This run uses the ASAP7 PDK with modified .lib files. The gates' delay, capacitance and power values were changed, so the results differ from those of the original ASAP7. The other PDK files (.lef, .gds, wire RC) are unchanged.

`src/rtl/calendar_ctrl.sv`:
```
`default_nettype none
// ============================================================================
// Module   : calendar_ctrl
// Purpose  : Year/month/day/weekday keeper with button editing, auto-repeat,
//            blinking of the edited field and 7-segment/LED output drive.
// Revision : 1.0
// ============================================================================
module calendar_ctrl #(
    parameter int REPEAT_DIV = 40000,
    parameter int BLINK_DIV  = 500000,
    parameter int ACTIVE_ID  = 1,
    parameter int LEAP_EN    = 1
) (
    input  logic       clkBoard,
    input  logic       reset,
    input  logic [2:0] isUsing,
    input  logic       set,
    input  logic       up,
    input  logic       down,
    input  logic       day_tick,
    output logic [6:0] d1,
    output logic [6:0] d2,
    output logic [6:0] d3,
    output logic [6:0] d4,
    output logic [6:0] d5,
    output logic [6:0] d6,
    output logic [5:0] led,
    output logic [2:0] edit_state
);
    typedef enum logic [2:0] {
        ST_DISP  = 3'd0,
        ST_YEAR  = 3'd1,
        ST_MONTH = 3'd2,
        ST_DAY   = 3'd3,
        ST_WDAY  = 3'd4
    } state_t;

    localparam int RPT_W = $clog2(REPEAT_DIV + 1);
    localparam int BLK_W = $clog2(BLINK_DIV + 1);

    state_t           state_q, state_d;
    logic [6:0]       year_q, year_d;
    logic [3:0]       month_q, month_d;
    logic [4:0]       day_q, day_d;
    logic [2:0]       wday_q, wday_d;
    logic             set_q, up_q, down_q;
    logic [RPT_W-1:0] rpt_q, rpt_d;
    logic [BLK_W-1:0] blk_q, blk_d;
    logic             phase_q, phase_d;

    function automatic logic [4:0] dim(input logic [3:0] m, input logic [6:0] y);
        case (m)
            4'd2:                      dim = (LEAP_EN != 0 && y[1:0] == 2'd0) ? 5'd29 : 5'd28;
            4'd4, 4'd6, 4'd9, 4'd11:  dim = 5'd30;
            default:                   dim = 5'd31;
        endcase
    endfunction

    function automatic logic [6:0] seg(input logic [3:0] v);
        case (v)
            4'd0:    seg = 7'b1111110;
            4'd1:    seg = 7'b0110000;
            4'd2:    seg = 7'b1101101;
            4'd3:    seg = 7'b1111001;
            4'd4:    seg = 7'b0110011;
            4'd5:    seg = 7'b1011011;
            4'd6:    seg = 7'b1011111;
            4'd7:    seg = 7'b1110000;
            4'd8:    seg = 7'b1111111;
            default: seg = 7'b1111011;
        endcase
    endfunction

    function automatic logic [13:0] two_dig(input logic [6:0] v);
        two_dig = {seg(4'(v / 7'd10)), seg(4'(v % 7'd10))};
    endfunction

    logic w_in_use, w_set_rise, w_dir_up, w_dir_dn, w_rise, w_rpt_hit, w_step, w_blk_hit;
    logic [4:0] w_dim_cur;

    assign w_in_use   = (isUsing == 3'(ACTIVE_ID));
    assign w_set_rise = w_in_use & set & ~set_q;
    assign w_dir_up   = w_in_use & up & ~down;
    assign w_dir_dn   = w_in_use & down & ~up;
    assign w_rise     = (up & ~up_q) | (down & ~down_q);
    assign w_rpt_hit  = (rpt_q == RPT_W'(REPEAT_DIV - 1));
    assign w_step     = (w_dir_up | w_dir_dn) & (w_rise | w_rpt_hit);
    assign w_blk_hit  = (blk_q == BLK_W'(BLINK_DIV - 1));
    assign w_dim_cur  = dim(month_q, year_q);

    always_comb begin
        state_d = state_q;
        year_d  = year_q;
        month_d = month_q;
        day_d   = day_q;
        wday_d  = wday_q;
        rpt_d   = '0;
        blk_d   = w_blk_hit ? '0 : blk_q + 1'b1;
        phase_d = w_blk_hit ? ~phase_q : phase_q;

        if ((w_dir_up | w_dir_dn) && !(w_rise || w_rpt_hit))
            rpt_d = rpt_q + 1'b1;

        if (state_q == ST_DISP && day_tick) begin
            wday_d = (wday_q == 3'd6) ? 3'd0 : wday_q + 3'd1;
            if (day_q >= w_dim_cur) begin
                day_d = 5'd1;
                if (month_q == 4'd12) begin
                    month_d = 4'd1;
                    year_d  = (year_q == 7'd99) ? 7'd0 : year_q + 7'd1;
                end else begin
                    month_d = month_q + 4'd1;
                end
            end else begin
                day_d = day_q + 5'd1;
            end
        end

        if (w_step) begin
            case (state_q)
                ST_YEAR: begin
                    if (w_dir_up) year_d = (year_q == 7'd99) ? 7'd0 : year_q + 7'd1;
                    else          year_d = (year_q == 7'd0) ? 7'd99 : year_q - 7'd1;
                    if (day_q > dim(month_q, year_d)) day_d = dim(month_q, year_d);
                end
                ST_MONTH: begin
                    if (w_dir_up) month_d = (month_q == 4'd12) ? 4'd1 : month_q + 4'd1;
                    else          month_d = (month_q == 4'd1) ? 4'd12 : month_q - 4'd1;
                    if (day_q > dim(month_d, year_q)) day_d = dim(month_d, year_q);
                end
                ST_DAY: begin
                    if (w_dir_up) day_d = (day_q >= w_dim_cur) ? 5'd1 : day_q + 5'd1;
                    else          day_d = (day_q == 5'd1) ? w_dim_cur : day_q - 5'd1;
                end
                ST_WDAY: begin
                    if (w_dir_up) wday_d = (wday_q == 3'd6) ? 3'd0 : wday_q + 3'd1;
                    else          wday_d = (wday_q == 3'd0) ? 3'd6 : wday_q - 3'd1;
                end
                default: ;
            endcase
        end

        if (w_set_rise) begin
            case (state_q)
                ST_DISP:  state_d = ST_YEAR;
                ST_YEAR:  state_d = ST_MONTH;
                ST_MONTH: state_d = ST_DAY;
                ST_DAY:   state_d = ST_WDAY;
                default:  state_d = ST_DISP;
            endcase
        end
    end

    // Display image from the current fields; blanking hides only the edited field.
    logic [13:0] w_yy, w_mm, w_dd;
    logic [5:0]  w_led;
    logic        w_blank;

    assign w_blank = ~phase_q;

    always_comb begin
        w_yy = two_dig(year_q);
        w_mm = two_dig({3'b000, month_q});
        w_dd = two_dig({2'b00, day_q});
        case (wday_q)
            3'd0:    w_led = 6'b111111;
            3'd1:    w_led = 6'b100000;
            3'd2:    w_led = 6'b010000;
            3'd3:    w_led = 6'b001000;
            3'd4:    w_led = 6'b000100;
            3'd5:    w_led = 6'b000010;
            default: w_led = 6'b000001;
        endcase
        if (w_blank) begin
            case (state_q)
                ST_YEAR:  w_yy  = '0;
                ST_MONTH: w_mm  = '0;
                ST_DAY:   w_dd  = '0;
                ST_WDAY:  w_led = '0;
                default: ;
            endcase
        end
    end

    always_ff @(posedge clkBoard) begin
        if (reset) begin
            state_q    <= ST_DISP;
            year_q     <= 7'd0;
            month_q    <= 4'd1;
            day_q      <= 5'd1;
            wday_q     <= 3'd0;
            set_q      <= 1'b0;
            up_q       <= 1'b0;
            down_q     <= 1'b0;
            rpt_q      <= '0;
            blk_q      <= '0;
            phase_q    <= 1'b1;
            d1         <= 7'b1111110;
            d2         <= 7'b1111110;
            d3         <= 7'b1111110;
            d4         <= 7'b0110000;
            d5         <= 7'b1111110;
            d6         <= 7'b0110000;
            led        <= 6'b111111;
            edit_state <= 3'd0;
        end else begin
            state_q    <= state_d;
            year_q     <= year_d;
            month_q    <= month_d;
            day_q      <= day_d;
            wday_q     <= wday_d;
            set_q      <= set;
            up_q       <= up;
            down_q     <= down;
            rpt_q      <= rpt_d;
            blk_q      <= blk_d;
            phase_q    <= phase_d;
            {d1, d2}   <= w_yy;
            {d3, d4}   <= w_mm;
            {d5, d6}   <= w_dd;
            led        <= w_led;
            edit_state <= state_q;
        end
    end
endmodule
`default_nettype wire

```
`config.mk`:
```
export PLATFORM = asap7
export DESIGN_NAME = calendar_ctrl
export DESIGN_NICKNAME = d
export VERILOG_FILES = /design/src/rtl/calendar_ctrl.sv
export SDC_FILE = /design/constraint.sdc
export NUM_CORES = 1
export LEC_CHECK = 0
export BUFFER_PORTS_ARGS = -buffer_cell BUFx2_ASAP7_75t_R
export CAP_MARGIN = 30
export CORE_UTILIZATION = 52
export CORNER = TC
export DETAILED_ROUTE_END_ITERATION = 8
export PLACE_DENSITY = 0.73
export SKIP_CTS_REPAIR_TIMING = 1
export SLEW_MARGIN = 0
export SYNTH_ARGS = -nofsm -noshare
export SYNTH_HDL_FRONTEND = slang
export SYNTH_SLANG_ARGS = --single-unit
export TC_NLDM_LIB_FILES = /design/modified/asap7sc7p5t_AO_RVT_TT_nldm_211120.lib /design/modified/asap7sc7p5t_INVBUF_RVT_TT_nldm_220122.lib /design/modified/asap7sc7p5t_OA_RVT_TT_nldm_211120.lib /design/modified/asap7sc7p5t_SIMPLE_RVT_TT_nldm_211120.lib /design/modified/asap7sc7p5t_SEQ_RVT_TT_nldm_220123.lib
```
`constraint.sdc`:
```
# times in ps, capacitances in fF
create_clock -name clkBoard -period 1025 [get_ports clkBoard]
set_clock_uncertainty 15 [all_clocks]
set_input_delay 102.5 -clock clkBoard [delete_from_list [all_inputs] [get_ports clkBoard]]
set_output_delay 102.5 -clock clkBoard [all_outputs]
set_load 5 [all_outputs]
```
`asap7_excerpts/config.mk`:
```
# Some lines of asap7/config.mk
# A value set with ?= is a default, which the design's own settings replace.
export DONT_USE_CELLS          = *x1p*_ASAP7* *xp*_ASAP7*
export DONT_USE_CELLS          += SDF* ICG*
export IO_PLACER_H             ?= M4
export IO_PLACER_V             ?= M5
export MIN_ROUTING_LAYER       ?= M2
export MIN_CLK_ROUTING_LAYER   ?= M4
export MAX_ROUTING_LAYER       ?= M7
```
`asap7_excerpts/tech.lef`:
```
# Some lines of asap7/lef/asap7_tech_1x_201209.lef
LAYER M2
  TYPE ROUTING ;
  DIRECTION HORIZONTAL ;
  WIDTH 0.018 ;
  PITCH 0.045 0.036 ;
END M2
LAYER M3
  TYPE ROUTING ;
  DIRECTION VERTICAL ;
  PITCH 0.036 ;
  WIDTH 0.018 ;
END M3
LAYER M4
  TYPE ROUTING ;
  DIRECTION HORIZONTAL ;
  PITCH 0.048 ;
  WIDTH 0.024 ;
END M4
LAYER M5
  TYPE ROUTING ;
  DIRECTION VERTICAL ;
  PITCH 0.048 ;
  WIDTH 0.024 ;
END M5
LAYER M6
  TYPE ROUTING ;
  DIRECTION HORIZONTAL ;
  PITCH 0.064 ;
  WIDTH 0.032 ;
END M6
LAYER M7
  TYPE ROUTING ;
  DIRECTION VERTICAL ;
  PITCH 0.064 ;
  WIDTH 0.032 ;
  TYPE ROUTING ;
  DIRECTION VERTICAL ;
END M7
# Some lines of asap7/lef/asap7sc7p5t_28_R_1x_220121a.lef
SITE asap7sc7p5t
  CLASS CORE ;
  SIZE 0.054 BY 0.270 ;
END asap7sc7p5t
```
`asap7_excerpts/setRC.tcl`:
```
# Some lines of asap7/setRC.tcl
# Resistance in kohm and capacitance in fF, per um of wire. Final timing uses extracted values instead.
set_layer_rc -layer M2 -resistance 4.62311E-02 -capacitance 1.84542E-01
set_layer_rc -layer M3 -resistance 3.63251E-02 -capacitance 1.53955E-01
set_layer_rc -layer M4 -resistance 2.03083E-02 -capacitance 1.89434E-01
set_layer_rc -layer M5 -resistance 1.93005E-02 -capacitance 1.71593E-01
set_layer_rc -layer M6 -resistance 1.18619E-02 -capacitance 1.76146E-01
set_layer_rc -layer M7 -resistance 1.25311E-02 -capacitance 1.47030E-01
set_wire_rc -signal -resistance 3.23151E-02 -capacitance 1.73323E-01
set_wire_rc -clock -resistance 5.13971E-02 -capacitance 1.44549E-01
```
`asap7_excerpts/modified/cells.lib`:
```
/* modified .lib: these are not the original PDK's values */
/* An excerpt, not the whole library; the values are the modified ones that the flow read. It holds,
   for a selection of cell families, the type with the most instances after synthesis of the first
   run. It also covers part of the worst setup path after layout of the first run. Some of that
   path's arcs have their delay table, with only the index points near the path's slews and loads.
   Where several tables fit an arc's edges, the slowest sets its delay; tables that set no delay on
   this path are left out. Further tables are examples, with their first few index points only. All
   files have the units and conditions of the first. Everything else is left out. */
/* /design/modified/asap7sc7p5t_AO_RVT_TT_nldm_211120.lib (modified) */
library (asap7sc7p5t_AO_RVT_TT_nldm_211120) {
  delay_model : table_lookup;
  capacitive_load_unit (1,ff);
  leakage_power_unit : "1pW";
  time_unit : "1ps";
  voltage_unit : "1V";
  nom_voltage : 0.7;
  lu_table_template (delay_template_7x7_x1) {
    variable_1 : input_net_transition;
    variable_2 : total_output_net_capacitance;
  }
  power_lut_template (power_template_7x7_x1) {
    variable_1 : input_transition_time;
    variable_2 : total_output_net_capacitance;
  }
  cell (AO21x1_ASAP7_75t_R) {
    area : 0.08748;
    leakage_power () {
      value : 208.693;
    }
    pin (Y) {
      direction : output;
      function : "(A1 * A2) + (B)";
      internal_power () {
        related_pin : "B";
        when : "(!A1 * !A2)";
        rise_power (power_template_7x7_x1) {
          index_1 ("5, 10");
          index_2 ("0.72, 1.44, 2.88");
          values ( \
            "0.130383, 0.135613, 0.139894", \
            "0.125016, 0.129951, 0.13439" \
          );
        }
      }
    }
    pin (A1) {
      direction : input;
      capacitance : 0.594947;
    }
    pin (A2) {
      direction : input;
      capacitance : 0.609921;
    }
    pin (B) {
      direction : input;
      capacitance : 0.610689;
    }
  }
  cell (AOI211x1_ASAP7_75t_R) {
    area : 0.17496;
    pin (Y) {
      direction : output;
      function : "(!A1 * !B * !C) + (!A2 * !B * !C)";
      timing () {
        related_pin : "C";
        timing_sense : negative_unate;
        timing_type : combinational;
        when : "(!A1 * A2 * !B)";
        cell_rise (delay_template_7x7_x1) {
          index_1 ("10, 20");
          index_2 ("2.88, 5.76");
          values ( \
            "30.1968, 49.4319", \
            "33.4181, 52.7285" \
          );
        }
      }
    }
    pin (A1) {
      direction : input;
      capacitance : 0.878847;
    }
    pin (A2) {
      direction : input;
      capacitance : 0.968412;
    }
    pin (B) {
      direction : input;
      capacitance : 0.942319;
    }
    pin (C) {
      direction : input;
      capacitance : 1.03168;
    }
  }
}
/* /design/modified/asap7sc7p5t_INVBUF_RVT_TT_nldm_220122.lib (modified) */
library (asap7sc7p5t_INVBUF_RVT_TT_nldm_211120) {
  lu_table_template (delay_template_7x7_x1) {
    variable_1 : input_net_transition;
    variable_2 : total_output_net_capacitance;
  }
  cell (BUFx2_ASAP7_75t_R) {
    area : 0.0729;
    leakage_power () {
      value : 122.783;
    }
    pin (Y) {
      direction : output;
      function : "A";
      timing () {
        related_pin : "A";
        timing_sense : positive_unate;
        timing_type : combinational;
        cell_rise (delay_template_7x7_x1) {
          index_1 ("5, 10");
          index_2 ("1.44, 2.88");
          values ( \
            "21.4239, 25.6184", \
            "23.6727, 27.7791" \
          );
        }
      }
    }
    pin (A) {
      direction : input;
      capacitance : 0.59305;
    }
  }
  cell (INVx1_ASAP7_75t_R) {
    area : 0.04374;
    leakage_power () {
      value : 48.6009;
    }
    pin (Y) {
      direction : output;
      function : "!A";
      timing () {
        related_pin : "A";
        timing_sense : negative_unate;
        timing_type : combinational;
        cell_fall (delay_template_7x7_x1) {
          index_1 ("80, 160, 320");
          index_2 ("5.76, 11.52");
          values ( \
            "46.1996, 66.6755", \
            "62.4537, 90.2866", \
            "83.6217, 122.184" \
          );
        }
      }
    }
    pin (A) {
      direction : input;
      capacitance : 0.657124;
    }
  }
}
/* /design/modified/asap7sc7p5t_OA_RVT_TT_nldm_211120.lib (modified) */
library (asap7sc7p5t_OA_RVT_TT_nldm_211120) {
  lu_table_template (delay_template_7x7_x1) {
    variable_1 : input_net_transition;
    variable_2 : total_output_net_capacitance;
  }
  cell (OA211x2_ASAP7_75t_R) {
    area : 0.11664;
    pin (Y) {
      direction : output;
      function : "(A1 * B * C) + (A2 * B * C)";
      timing () {
        related_pin : "B";
        timing_sense : positive_unate;
        timing_type : combinational;
        when : "(A1 * A2 * C)";
        cell_fall (delay_template_7x7_x1) {
          index_1 ("20, 40");
          index_2 ("1.44, 2.88");
          values ( \
            "39.3331, 43.2758", \
            "46.7732, 50.6638" \
          );
        }
      }
    }
    pin (A1) {
      direction : input;
      capacitance : 0.439283;
    }
    pin (A2) {
      direction : input;
      capacitance : 0.465217;
    }
    pin (B) {
      direction : input;
      capacitance : 0.354431;
    }
    pin (C) {
      direction : input;
      capacitance : 0.364009;
    }
  }
  cell (OA21x2_ASAP7_75t_R) {
    area : 0.10206;
    leakage_power () {
      value : 160.04;
    }
    pin (Y) {
      direction : output;
      function : "(A1 * B) + (A2 * B)";
    }
    pin (A1) {
      direction : input;
      capacitance : 0.499216;
    }
    pin (A2) {
      direction : input;
      capacitance : 0.526402;
    }
    pin (B) {
      direction : input;
      capacitance : 0.515389;
    }
  }
}
/* /design/modified/asap7sc7p5t_SIMPLE_RVT_TT_nldm_211120.lib (modified) */
library (asap7sc7p5t_SIMPLE_RVT_TT_nldm_211120) {
  lu_table_template (delay_template_7x7_x1) {
    variable_1 : input_net_transition;
    variable_2 : total_output_net_capacitance;
  }
  power_lut_template (power_template_7x7_x1) {
    variable_1 : input_transition_time;
    variable_2 : total_output_net_capacitance;
  }
  cell (AND3x1_ASAP7_75t_R) {
    area : 0.08748;
    leakage_power () {
      value : 162.224;
    }
    pin (Y) {
      direction : output;
      function : "(A * B * C)";
      timing () {
        related_pin : "A";
        timing_sense : positive_unate;
        timing_type : combinational;
        cell_rise (delay_template_7x7_x1) {
          index_1 ("5, 10");
          index_2 ("0.72, 1.44, 2.88");
          values ( \
            "26.0648, 30.5659, 38.2635", \
            "27.6068, 32.1642, 39.7734" \
          );
        }
      }
      internal_power () {
        related_pin : "C";
        rise_power (power_template_7x7_x1) {
          index_1 ("5, 10, 20");
          index_2 ("0.72, 1.44, 2.88");
          values ( \
            "0.0798043, 0.0832855, 0.0870272", \
            "0.07718, 0.0805017, 0.0842658", \
            "0.0733112, 0.0763249, 0.0781946" \
          );
        }
      }
    }
    pin (A) {
      direction : input;
      capacitance : 0.695911;
    }
    pin (B) {
      direction : input;
      capacitance : 0.652558;
    }
    pin (C) {
      direction : input;
      capacitance : 0.651702;
    }
  }
  cell (MAJx2_ASAP7_75t_R) {
    area : 0.13122;
    leakage_power () {
      value : 257.6;
    }
    pin (Y) {
      direction : output;
      function : "(A * B) + (A * C) + (B * C)";
      timing () {
        related_pin : "A";
        timing_sense : positive_unate;
        timing_type : combinational;
        cell_rise (delay_template_7x7_x1) {
          index_1 ("5, 10");
          index_2 ("1.44, 2.88");
          values ( \
            "19.4078, 22.8516", \
            "20.7289, 24.1659" \
          );
        }
      }
    }
    pin (A) {
      direction : input;
      capacitance : 0.525904;
    }
    pin (B) {
      direction : input;
      capacitance : 0.992385;
    }
    pin (C) {
      direction : input;
      capacitance : 0.843929;
    }
  }
  cell (NAND2x1_ASAP7_75t_R) {
    area : 0.08748;
    leakage_power () {
      value : 159.662;
    }
    pin (Y) {
      direction : output;
      function : "(!A) + (!B)";
      timing () {
        related_pin : "A";
        timing_sense : negative_unate;
        timing_type : combinational;
        cell_rise (delay_template_7x7_x1) {
          index_1 ("5, 10");
          index_2 ("0.72, 1.44, 2.88");
          values ( \
            "10.896, 14.0084, 20.0789", \
            "12.6971, 15.9117, 21.962" \
          );
        }
      }
    }
    pin (A) {
      direction : input;
      capacitance : 1.19812;
    }
    pin (B) {
      direction : input;
      capacitance : 1.1983;
    }
  }
  cell (NOR2x1_ASAP7_75t_R) {
    area : 0.08748;
    leakage_power () {
      value : 90.2691;
    }
    pin (Y) {
      direction : output;
      function : "(!A * !B)";
      timing () {
        related_pin : "A";
        timing_sense : negative_unate;
        timing_type : combinational;
        cell_fall (delay_template_7x7_x1) {
          index_1 ("80, 160, 320");
          index_2 ("1.44, 2.88");
          values ( \
            "29.9967, 38.5544", \
            "40.6455, 52.2897", \
            "55.4585, 71.0381" \
          );
        }
      }
    }
    pin (A) {
      direction : input;
      capacitance : 1.08147;
    }
    pin (B) {
      direction : input;
      capacitance : 1.09855;
    }
  }
  cell (OR3x1_ASAP7_75t_R) {
    area : 0.08748;
    leakage_power () {
      value : 116.568;
    }
    pin (Y) {
      direction : output;
      function : "(A) + (B) + (C)";
      timing () {
        related_pin : "A";
        timing_sense : positive_unate;
        timing_type : combinational;
        cell_fall (delay_template_7x7_x1) {
          index_1 ("80, 160, 320");
          index_2 ("1.44, 2.88");
          values ( \
            "46.1106, 52.1343", \
            "57.8704, 64.0776", \
            "75.038, 81.6898" \
          );
        }
      }
    }
    pin (A) {
      direction : input;
      capacitance : 0.538273;
    }
    pin (B) {
      direction : input;
      capacitance : 0.503286;
    }
    pin (C) {
      direction : input;
      capacitance : 0.503547;
    }
  }
  cell (TIELOx1_ASAP7_75t_R) {
    area : 0.04374;
    leakage_power () {
      value : 2.45027;
    }
    pin (L) {
      direction : output;
      function : "0";
    }
  }
  cell (XNOR2x2_ASAP7_75t_R) {
    area : 0.16038;
    leakage_power () {
      value : 390.286;
    }
    pin (Y) {
      direction : output;
      function : "(A * B) + (!A * !B)";
      timing () {
        related_pin : "A";
        timing_sense : positive_unate;
        timing_type : combinational;
        when : "B";
        cell_rise (delay_template_7x7_x1) {
          index_1 ("5, 10");
          index_2 ("1.44, 2.88");
          values ( \
            "18.0987, 21.1532", \
            "19.053, 22.107" \
          );
        }
      }
    }
    pin (A) {
      direction : input;
      capacitance : 0.953202;
    }
    pin (B) {
      direction : input;
      capacitance : 0.921541;
    }
  }
}
/* /design/modified/asap7sc7p5t_SEQ_RVT_TT_nldm_220123.lib (modified) */
library (asap7sc7p5t_SEQ_RVT_TT_nldm_220123) {
  lu_table_template (delay_template_7x7) {
    variable_1 : input_net_transition;
    variable_2 : total_output_net_capacitance;
  }
  power_lut_template (passive_power_template_7x1) {
    variable_1 : input_transition_time;
  }
  cell (DFFHQNx1_ASAP7_75t_R) {
    area : 0.2916;
    leakage_power () {
      value : 376.769;
    }
    pin (QN) {
      direction : output;
      function : "IQN";
      timing () {
        related_pin : "CLK";
        timing_sense : non_unate;
        timing_type : rising_edge;
        cell_rise (delay_template_7x7) {
          index_1 ("20, 40, 80");
          index_2 ("5.76, 11.52, 23.04, 46.08");
          values ( \
            "70.1941, 91.4652, 132.552, 214.25", \
            "75.0581, 96.3414, 137.414, 219.116", \
            "81.7517, 103.03, 144.105, 225.805" \
          );
        }
      }
    }
    pin (CLK) {
      direction : input;
      capacitance : 0.436757;
      internal_power () {
        when : "(!D * !QN)";
        fall_power (passive_power_template_7x1) {
          index_1 ("5, 10");
          values ( \
            "0.476285, 0.473436" \
          );
        }
      }
    }
    pin (D) {
      direction : input;
      capacitance : 0.514116;
    }
    ff (IQN,IQNN) {
      clocked_on : "CLK";
      next_state : "!D";
    }
  }
}
```
(results with the modified .lib)
Use of the excerpt's cells after synthesis of the first run --
Cells by type:
- DFFHQNx1 | number 106, area 30.910 µm²
- INVx1 | number 89, area 3.893 µm²
- AO21x1 | number 75, area 6.561 µm²
- BUFx2 | number 67, area 4.884 µm²
- AND3x1 | number 63, area 5.511 µm²
- NAND2x1 | number 56, area 4.899 µm²
- OR3x1 | number 47, area 4.112 µm²
- OA21x2 | number 36, area 3.674 µm²
- NOR2x1 | number 31, area 2.712 µm²
- XNOR2x2 | number 23, area 3.689 µm²
- OA211x2 | number 17, area 1.983 µm²
- AOI211x1 | number 4, area 0.700 µm²
- MAJx2 | number 1, area 0.131 µm²
- TIELOx1 | number 1, area 0.044 µm²
- types not in the excerpt (19) | number 210, area 23.109 µm²
- all cells | number 826, area 96.811 µm²

Worst setup path after layout of the first run, arc by arc --
Extracted parasitics: loads include the wires, and delays are computed at the effective capacitance, not at the whole load.
Start of the path: path kind register to register, launch clock arrival 87.0 ps
Arcs:
- DFFHQNx1 | timing arc CLK->QN, edges rise->rise, input wire delay 0.0 ps, slew at the input 38.1 ps, load 19.67 fF, arc delay 121.9 ps, arrival at the output 208.9 ps
- INVx1 | timing arc A->Y, edges rise->fall, input wire delay 5.8 ps, slew at the input 171.9 ps, load 7.67 fF, arc delay 73.1 ps, arrival at the output 287.8 ps
- OR3x1 | timing arc A->Y, edges fall->fall, input wire delay 0.8 ps, slew at the input 91.0 ps, load 1.77 fF, arc delay 49.1 ps, arrival at the output 337.6 ps
- OA211x2 | timing arc B->Y, edges fall->fall, input wire delay 0.1 ps, slew at the input 21.7 ps, load 0.57 fF, arc delay 37.6 ps, arrival at the output 375.3 ps
- OA211x2 | timing arc A1->Y, edges fall->fall, input wire delay 0.0 ps, slew at the input 13.8 ps, load 1.10 fF, arc delay 32.2 ps, arrival at the output 407.5 ps
- AOI211x1 | timing arc C->Y, edges fall->rise, input wire delay 0.1 ps, slew at the input 14.0 ps, load 5.75 fF, arc delay 50.3 ps, arrival at the output 457.9 ps
- NOR2x1 | timing arc A->Y, edges rise->fall, input wire delay 0.7 ps, slew at the input 110.3 ps, load 2.54 fF, arc delay 41.3 ps, arrival at the output 499.9 ps
- OR3x1 | timing arc C->Y, edges fall->fall, input wire delay 0.4 ps, slew at the input 44.3 ps, load 0.71 fF, arc delay 34.6 ps, arrival at the output 534.9 ps
- AO221x1 | timing arc B1->Y, edges fall->fall, input wire delay 0.1 ps, slew at the input 13.2 ps, load 0.63 fF, arc delay 32.8 ps, arrival at the output 567.8 ps
At the end point: data arrival time 567.8 ps, data required time 1095.3 ps, setup slack 527.5 ps

(results with the modified .lib)
==> run_results.csv, run 1 <==
group,metric,value,unit
placed_design,gp_congestion,0.545,
floorplan,die_area,245,um2
worst_setup_path,critPathCaptureType,"register",
global_routing,grt_pass1_vias,6397,
yosys,yosysTopAreaCellShare,31.9,%
floorplan,die_x,15.6,um
pwr,p_per_area,1990,mW/mm2
timing,setup_viol,0,
yosys,synth_fp_nets,835,
timing,timing.fmax,2.01,GHz
worst_setup_path,cp.buffers_inverters,1,
yosys,ys_types,33,
worst_setup_path,slowest_delay,122,ps
global_routing,use_m4,1.85,%
yosys,synthCells,826,
worst_setup_path,crit_arrival,568,ps
clock_tree,clkTransAtPathRegs,38,ps
pwr,clockPowerShare,29.7,%
run,max-cap-violations,0,
floorplan,core,184,um2
timing,tightest_slew,199,ps
clock_tree,h-tree-depth,3,
global_routing,grt_max_degree,36,
floorplan,die_y,15.6,um
floorplan,start_util,52.7,%
worst_setup_path,crit_family,"compound AO/OA/AOI/OAI gates",
detailed_routing,route.vias.total,7024,
pwr,ir_worst_vdd,656,uV
min_path,hold_start,"set",
pwr,p_comb_share,16.2,%
worst_setup_path,regToRegSetupSlack,527,ps
run_status,status,"completed",
yosys,synth.area.top_cells,"DFFHQNx1 32%, AO21x1 6.8%, AND3x1 5.7%",
finish,fin_nets,836,
min_path,min_to,"set_q",
finish,syn_to_final_growth,4.52,%
timing,slew_violations,0,
detailed_routing,firstDrtPassIters,4,
global_routing,grt_pass1_wl,2.90,mm
pwr,switching_share,32.4,%
timing,report.final.hold_viol_count,0,
yosys,yosys_warnings,1,
worst_setup_path,cp_slowest_cell,"DFFHQNx1",
worst_setup_path,r2r-end,"d2[3]",
worst_setup_path,crit_type,"register to register",
global_routing,grt_overflow,0,
global_routing,grt_use_m3,18.5,%
floorplan,num_rows,50,
yosys,avgSynthCellArea,0.117,um2
min_path,min_path_type,"primary input to register",
detailed_routing,drt-total-wl,1.76,mm
clock_tree,clock_path_buffers,2,
yosys,ys_seq_area_share,31.9,%
timing,min_period,498,ps
detailed_routing,drt_iter0_drc,208,
global_routing,top_usage_layer,"M2",
worst_setup_path,cp_max_fo,22,
detailed_routing,drc,0,
pwr,internal_power,136,uW
pwr,seq_power_share,54.1,%
timing,whs,26.2,ps
global_routing,track_usage,8.72,%
clock_tree,insertion_delay,90,ps
finish,final_cell_mix,"106 x DFFHQNx1, 89 x INVx1, 75 x AO21x1",
finish,layout_commonest_cell,"DFFHQNx1",
placed_design,dp_hpwl,1.27,mm
yosys,async_flop_share,0,%
placed_design,port_buffers,58,
pwr,p_sw,65.2,uW
yosys,synth_flop_cell,"DFFHQNx1",
detailed_routing,antenna_left,0,
floorplan,ioPinCount,60,
worst_setup_path,crit_chain,"INVx1 -> OR3x1 -> OA211x2 -> OA211x2 -> AOI211x1 -> NOR2x1 -> OR3x1 -> AO221x1",
detailed_routing,wire_per_inst,1.89,um
yosys,yosysTopAreaCell,"DFFHQNx1",
worst_setup_path,r2r_start,"year_q[1]",
finish,fill_cells,969,
clock_tree,cts_sinks,106,
worst_setup_path,critical_path_required,1095,ps
min_path,hold_depth,2,
detailed_routing,viasPerCell,7.54,
clock_tree,clock_tree.root_cell,"BUFx4",
clock_tree,cts_tree,"done",
timing,post-route-period-util,48.5,%
worst_setup_path,start_kind,"register",
timing,slew_headroom,37.9,%
pwr,p_leak,142,nW
yosys,ys_seq_elements,106,
finish,antenna_cells,0,
global_routing,m2_usage,19.3,%
timing,tns,0,ps
yosys,syn_area,96.8,um2
finish,drive_above_1_share,28.8,%
timing,rsz0062_at_grt,"false",
worst_setup_path,r2r.worst_path.cells,8,
clock_tree,numCtsBuffers,9,
[cells in the mapped netlist, types with 2 or more instances]
cell	number
OR5x1	8
NAND2x1	56
AND3x1	63
XNOR2x2	23
OAI21x1	29
BUFx2	67
DFFHQNx1	106
AND4x1	16
AOI21x1	11
OR2x2	18
AO32x1	18
OR3x1	47
OR4x1	16
NOR2x1	31
AND5x1	3
AO21x1	75
AOI211x1	4
BUFx3	2
INVx1	89
AO22x1	3
OA21x2	36
NAND3x1	3
AOI22x1	4
XOR2x2	12
OA211x2	17
AO221x1	8
AND2x2	55
[registers in the layout, indices dropped and copies added, names as in the netlist, 5 cells and up]
| name | cells |
|---|---|
| year_q | 7 |
| d1 | 7 |
| d6 | 7 |
| rpt_q | 16 |
| day_q | 5 |
| led | 6 |
| blk_q | 19 |
| d2 | 7 |
| d4 | 7 |
| d5 | 6 |
[logic make-up after synthesis]
logic type,count (synthesis),synth area share (%)
XOR/XNOR,35,5.80
flip-flops,106,31.9
other,1,0.0452
AO/OA/AOI/OAI,207,22.9
AND/OR/NAND/NOR,318,29.9
adder cells (fa/ha/maj),1,0.136
buffers and inverters,158,9.25
[stage by stage]
step	instances	util (%)	power, mW	area, um2	setup slack [ps]
final	932	55.1	0.201	101	527
after global routing	932	55.1	0.208	101	511
after CTS	932	55.1	0.202	101	534
after detailed placement	916	53.9	0.146	99.0	455
after global placement	916	53.9	0.145	99.0	468
after floorplan	826	-	0.142	96.8	575
[layer usage]
metal	share of wire (%)	routed length, um	vias to the layer above
M1	-	-	2826
M2	37	649	3689
M3	52	917	438
M4	8.0	141	71
M5	3.1	54	0
M6	0	0	0
M7	0	0	-
[how the worst max path moves through the flow]
stage / startpoint / endpoint / slack (ps) / cells past startpoint
2_1_floorplan: blk_q[3] / blk_q[18] / 575 / 10
3_3_place_gp: reset / rpt_q[10] / 468 / 5
3_5_place_dp: reset / rpt_q[6] / 455 / 5
4_1_cts: year_q[3] / d2[3] / 534 / 8
5_1_grt: year_q[3] / d2[3] / 511 / 8
6_report: year_q[1] / d2[3] / 527 / 8
[power groups by stage]
stage               logic (mW)  registers (mW)  clock network [mW]
detailed placement      0.0325           0.113                   0
CTS                     0.0325           0.109              0.0609
finish                  0.0326           0.109              0.0598
global route            0.0339           0.109              0.0647
floorplan               0.0320           0.110                   0
global placement        0.0321           0.113                   0
[cell type report]
cell class,count,area [um2],share of cell area (%)
multi-input cells,561,56.9,56.2
clock inverters,7,1.28,1.27
well taps,100,2.92,2.88
flip-flops and latches,106,30.9,30.5
clock buffers,9,0.919,0.908
tie cells,1,0.0437,0.0432
repair buffers,59,4.32,4.27
inverters,89,3.89,3.85
Note: power is estimated with default switching activity, not from simulation.
==> inputs of run 2 (changes only) <==
--- a/config.mk
+++ b/config.mk
@@ -5,6 +5,7 @@
 export SDC_FILE = /design/constraint.sdc
 export NUM_CORES = 1
 export LEC_CHECK = 0
+export ABC_AREA = 1
 export BUFFER_PORTS_ARGS = -buffer_cell BUFx2_ASAP7_75t_R
 export CAP_MARGIN = 30
 export CORE_UTILIZATION = 52
==> constraint.sdc (replaced) <==
# times in ps, capacitances in fF
create_clock -name clkBoard -period 480 [get_ports clkBoard]
set_clock_uncertainty 15 [all_clocks]
set_input_delay 48 -clock clkBoard [delete_from_list [all_inputs] [get_ports clkBoard]]
set_output_delay 48 -clock clkBoard [all_outputs]
set_load 5 [all_outputs]
(results with the modified .lib)
==> run 2 against run 1 <==
Against the previous run:
- area after synthesis fell by 2.3%
- via count fell by 8.6%
- clock power rose by 140%
- sequential share of layout area fell by 0.44 points
- non-clock buffer count rose by 23
- sequential cell count did not move
- critical path depth rose by 5
- die area fell by 2.0%
- cell count rose by 8.5%
- critical path type unchanged
==> run_results.csv, run 2 <==
group,metric,value,unit
yosys,ys_types,34,
clock_tree,clock_tree.root_cell,"BUFx4",
global_routing,grt_pass1_vias,5931,
timing,tightest_slew,128,ps
yosys,yosys_warnings,1,
detailed_routing,antenna_left,0,
finish,syn_to_final_growth,8.71,%
min_path,min_to,"set_q",
worst_setup_path,slowest_delay,86,ps
finish,regMostFlops,"blk_q",
run,max-cap-violations,0,
timing,slew_violations,0,
run_status,status,"completed",
clock_tree,clkTransAtPathRegs,40,ps
worst_setup_path,cp_slowest_cell,"DFFHQNx1",
finish,top_regs,"blk_q: 19 flops, rpt_q: 16 flops",
worst_setup_path,crit_type,"register to register",
worst_setup_path,r2r-end,"d2[5]",
worst_setup_path,crit_arrival,515,ps
min_path,hold_start,"set",
global_routing,grt_max_degree,29,
pwr,ir_worst_vdd,1450,uV
detailed_routing,wire_per_inst,1.53,um
min_path,min_path_type,"primary input to register",
detailed_routing,m4_length,88,um
yosys,yosys.cell_count.top_type,"INVx1",
floorplan,die_x,15.5,um
finish,antenna_cells,0,
worst_setup_path,cp_max_fo,8,
floorplan,ioPinCount,60,
pwr,p_total,465,uW
timing,report.final.hold_viol_count,0,
finish,fin_nets,917,
clock_tree,h-tree-depth,3,
yosys,yosysTopAreaCell,"DFFHQNx1",
placed_design,gp_congestion,0.559,
yosys,synth_fp_nets,864,
yosys,syn_area,94.5,um2
timing,min_period,456,ps
worst_setup_path,start_kind,"register",
finish,seq_area,30.9,um2
yosys,avgSynthCellArea,0.111,um2
timing,whs,14.4,ps
global_routing,grt_pass1_wl,2.64,mm
yosys,synth_flop_cell,"DFFHQNx1",
clock_tree,insertion_delay,90,ps
worst_setup_path,r2r_start,"year_q[4]",
worst_setup_path,crit_chain,"INVx3 -> OAI21x1 -> OAI21x1 -> XOR2x2 -> OAI21x1 -> AND2x2 -> OAI21x1 -> OAI21x1 -> XOR2x2 -> NOR2x1 -> NOR2x1 -> AO21x1 -> NAND2x1",
detailed_routing,drt-total-wl,1.55,mm
timing,post-route-period-util,95.0,%
yosys,synthCells,855,
floorplan,core,178,um2
pwr,p_per_area,4530,mW/mm2
detailed_routing,route.vias.total,6422,
worst_setup_path,regToRegSetupSlack,24,ps
min_path,hold_depth,4,
timing,timing.fmax,2.19,GHz
floorplan,die_area,240,um2
finish,utilization,57.8,%
floorplan,start_util,53.1,%
yosys,synthTopCellsByCount,"177 x INVx1, 106 x DFFHQNx1, 104 x NOR2x1",
floorplan,die_y,15.5,um
pwr,p_leak,130,nW
global_routing,track_usage,8.17,%
clock_tree,cts_sinks,106,
detailed_routing,wirelength_m2,638,um
yosys,synth.area.top_cells,"DFFHQNx1 33%, NOR2x1 9.6%, NAND2x1 8.2%",
yosys,async_flop_share,0,%
floorplan,num_rows,49,
worst_setup_path,r2r.worst_path.cells,13,
placed_design,port_buffers,58,
yosys,ys_seq_area_share,32.7,%
detailed_routing,drt_iter0_drc,128,
finish,largest_reg_flops,19,
detailed_routing,firstDrtPassIters,3,
timing,tns,0,ps
timing,slew_headroom,60.0,%
worst_setup_path,critPathCaptureType,"register",
finish,drive_above_1_share,20.2,%
yosys,ys_seq_elements,106,
worst_setup_path,critical_path_required,539,ps
placed_design,dp_hpwl,1.21,mm
finish,final_cell_mix,"175 x INVx1, 104 x NOR2x1, 104 x DFFHQNx1",
detailed_routing,viasPerCell,6.35,
timing,setup_viol,0,
detailed_routing,drc,0,
finish,layout_commonest_cell,"INVx1",
worst_setup_path,crit_path_frequent_cell,"OAI21x1",
global_routing,grt_overflow,0,
clock_tree,numCtsBuffers,9,
finish,fill_cells,1013,
detailed_routing,wl_m3,775,um
clock_tree,clock_path_buffers,2,
timing,rsz0062_at_grt,"false",
clock_tree,cts_tree,"done",
finish,multi_input_area,51.7,um2
yosys,yosysTopAreaCellShare,32.7,%
==> run 2: cell count changes after synthesis, moves of 19 or more <==
cell | before | now
OR3x1 | 47 | 28
OAI21x1 | 29 | 65
BUFx2 | 67 | 31
XNOR2x2 | 23 | 1
INVx1 | 89 | 177
NOR2x1 | 31 | 104
AND2x2 | 55 | 15
NAND2x1 | 56 | 89
==> run 2: worst max path at each step <==
stage	from	end	slack (ps)	depth (start not counted)
after floorplan	year_q[6]	d2[5]	54	15
after global placement	year_q[6]	d2[5]	31	14
after detailed placement	rpt_q[0]	day_q[0]	27	15
after CTS	year_q[6]	d2[5]	18	14
after global routing	year_q[4]	d2[5]	4	13
final	year_q[4]	d2[5]	24	13
==> run 2: power breakdown <==
group / leakage (nW) / switching (mW) / internal [mW]
Combinational: 89.1 / 0.0560 / 0.0327
Clock: 2.47 / 0.0934 / 0.0530
Sequential: 38.2 / 0.00577 / 0.224
Total: 130 / 0.155 / 0.310
==> run 2: critical path: cells and delay by family (launching register included) <==
family	cells	cell delay, ps
AO/OA/AOI/OAI	6	154
XOR/XNOR	2	62
buffers and inverters	1	26
flip-flops	1	86
AND/OR/NAND/NOR	4	94
==> run 2: layer usage <==
metal | global-route usage (%) | share of wire (%) | up-vias
M7 | 0 | 0 | -
M6 | 0 | 0 | 0
M5 | 2.50 | 3.0 | 0
M4 | 2.00 | 5.7 | 61
M3 | 16.3 | 50 | 212
M2 | 19.0 | 41 | 3385
M1 | - | - | 2764
==> run 2: cell type report <==
type | count | share of cell area, %
Inverter | 188 | 8.24
Sequential cell | 106 | 30.1
Timing Repair Buffer | 82 | 6.06
Tie cell | 1 | 0.0426
Multi-Input combinational cell | 520 | 50.3
Tap cell | 98 | 2.78
Clock inverter | 5 | 0.936
Clock buffer | 11 | 1.49
==> run 2: logic make-up after synthesis <==
group,synth area share (%)
other cells,0.0463
compound gates,22.1
simple gates,29.3
flops,32.7
buf+inv,12.5
xor+xnor,3.39
==> run 2: through the flow <==
step | cells | worst slack, ps | area [um2]
CTS | 1004 | 18.5 | 102
global placement | 988 | 30.8 | 99.7
floorplan | 855 | 54.5 | 94.5
finish | 1011 | 23.8 | 103
detailed placement | 988 | 27.0 | 99.7
global route | 1011 | 3.73 | 103
==> inputs of run 3 (changes only) <==
==> constraint.sdc (replaced) <==
# times in ps, capacitances in fF
create_clock -name clkBoard -period 480 [get_ports clkBoard]
set_clock_uncertainty 15 [all_clocks]
set_input_delay 120 -clock clkBoard [delete_from_list [all_inputs] [get_ports clkBoard]]
set_output_delay 120 -clock clkBoard [all_outputs]
set_load 5 [all_outputs]
(results with the modified .lib)
==> run 3 against run 2 <==
Against the previous run:
- wire length fell by 1.7%
- critical path type unchanged
- clock-buffer cell count shrank 2
- cell area increased by 0.40%
- core utilization rose by 0.23 points
- worst hold slack improved by 23 ps
- register-to-register slack lost 5 ps
- sequential cell count stayed put
- largest cell class unchanged
==> run_results.csv, run 3 (synthesis results as in run 2) <==
group,metric,value,unit
pwr,switching_share,34.4,%
run_status,status,"completed",
timing,report.final.hold_viol_count,0,
timing,setup_viol,0,
global_routing,grt_pass1_vias,5913,
worst_setup_path,start_kind,"register",
finish,multi_input_area,51.8,um2
finish,seq_area,30.9,um2
worst_setup_path,crit_family,"simple AND/OR/NAND/NOR gates",
worst_setup_path,r2r-end,"d2[5]",
finish,regMostFlops,"blk_q",
global_routing,grt_pass1_wl,2.56,mm
run,max-cap-violations,0,
min_path,hold_depth,3,
floorplan,die_x,15.5,um
placed_design,port_buffers,58,
global_routing,grt_max_degree,29,
finish,layout_commonest_cell,"INVx1",
global_routing,grt_overflow,0,
finish,top_regs,"blk_q: 19 flops, rpt_q: 16 flops",
detailed_routing,drt_iter0_drc,79,
pwr,p_per_area,4320,mW/mm2
floorplan,start_util,53.1,%
floorplan,die_y,15.5,um
detailed_routing,drt-total-wl,1.52,mm
worst_setup_path,crit_path_frequent_cell,"NOR2x1",
detailed_routing,route.vias.total,6380,
timing,tightest_slew,109,ps
timing,worst_slack,19.2,ps
pwr,p_comb_share,19.8,%
finish,antenna_cells,0,
min_path,hold_start,"up",
detailed_routing,viasPerCell,6.29,
clock_tree,clkTransAtPathRegs,41,ps
worst_setup_path,r2r_start,"year_q[4]",
global_routing,track_usage,7.99,%
worst_setup_path,cp_slowest_cell,"DFFHQNx1",
pwr,clockPowerShare,28.5,%
placed_design,pre_cts_ws,-1.73,ps
finish,final_cell_mix,"176 x INVx1, 106 x DFFHQNx1, 103 x NOR2x1",
clock_tree,cts_sinks,106,
timing,slew_headroom,65.8,%
worst_setup_path,slowest_delay,85,ps
detailed_routing,antenna_left,0,
pwr,seq_power_share,51.7,%
finish,fill_cells,1019,
clock_tree,insertion_delay,90,ps
min_path,min_to,"up_q",
floorplan,num_rows,49,
min_path,min_path_type,"primary input to register",
finish,fin_nets,920,
placed_design,gp_congestion,0.558,
floorplan,die_area,240,um2
timing,post-route-period-util,96.0,%
worst_setup_path,regToRegSetupSlack,19,ps
timing,slew_violations,0,
worst_setup_path,crit_arrival,520,ps
worst_setup_path,crit_chain,"INVx3 -> NOR2x1 -> INVx1 -> OAI21x1 -> OA21x2 -> OR2x2 -> NOR2x1 -> NOR3x1 -> OAI21x1 -> XOR2x2 -> NOR2x1 -> NOR2x1 -> AO21x1 -> NAND2x1",
clock_tree,numCtsBuffers,9,
clock_tree,clock_tree.root_cell,"BUFx4",
finish,drive_above_1_share,20.3,%
timing,rsz0062_at_grt,"false",
clock_tree,clock_path_buffers,2,
detailed_routing,wire_per_inst,1.50,um
floorplan,core,178,um2
timing,whs,37.1,ps
timing,min_period,461,ps
worst_setup_path,crit_type,"register to register",
detailed_routing,firstDrtPassIters,4,
clock_tree,h-tree-depth,3,
clock_tree,cts_tree,"done",
pwr,internal_power,292,uW
timing,timing.fmax,2.17,GHz
pwr,p_leak,131,nW
floorplan,ioPinCount,60,
worst_setup_path,cp.buffers_inverters,2,
pwr,ir_worst_vdd,1360,uV
placed_design,dp_hpwl,1.21,mm
worst_setup_path,critPathCaptureType,"register",
worst_setup_path,r2r.worst_path.cells,14,
worst_setup_path,critical_path_required,539,ps
pwr,p_sw,154,uW
finish,largest_reg_flops,19,
worst_setup_path,cp_max_fo,8,
detailed_routing,drc,0,
finish,syn_to_final_growth,9.15,%
==> run 3: metal layers <==
metal	vias up	GRT usage, %	routed length, um
M1	2770	-	-
M2	3352	18.1	636
M3	195	16.3	755
M4	63	1.61	77
M5	0	2.85	52
M6	0	0	0
M7	-	0	0
==> run 3: worst reg2reg max path, delay by kind of cell, from the launching register on <==
family	cells	stage delay [ps]
buf+inv	2	53
simple gates	7	147
xor+xnor	1	32
compound gates	4	114
flops	1	85
==> run 3: area by class of cell <==
cell class	instances	area share (%)
tie cells	1	0.0424
well taps	98	2.77
clock inverters	7	1.26
repair buffers	85	6.67
clock buffers	9	0.890
inverters	188	8.20
flip-flops and latches	106	30.0
multi-input cells	520	50.2
==> run 3: power groups by stage <==
stage                     Sequential [mW]  Combinational (mW)  Clock (mW)
after floorplan                     0.238              0.0789           0
after global placement              0.240              0.0881           0
after detailed placement            0.240              0.0885           0
after CTS                           0.230              0.0886       0.130
after global routing                0.231              0.0932       0.137
final                               0.230              0.0884       0.127
==> run 3: worst max-delay path by stage <==
stage / from / to / slack [ps] / cells after the start
2_1_floorplan: isUsing[0] / day_q[1] / 7 / 14
3_3_place_gp: isUsing[0] / day_q[2] / 3 / 16
3_5_place_dp: isUsing[0] / day_q[4] / -2 / 16
4_1_cts: rpt_q[0] / year_q[2] / 16 / 16
5_1_grt: year_q[4] / d2[5] / 0.2 / 14
6_report: year_q[4] / d2[5] / 19 / 14
==> run 3: per-stage QoR <==
stage          instances  instance area [um2]  utilization [%]  total power [mW]  TNS [ps]
2_1_floorplan        855                 94.5                -             0.317         0
3_3_place_gp         998                  101             56.7             0.328         0
3_5_place_dp         998                  101             56.7             0.329     -4.18
4_1_cts             1014                  103             58.0             0.448         0
5_1_grt             1014                  103             58.0             0.461         0
6_report            1014                  103             58.0             0.446         0
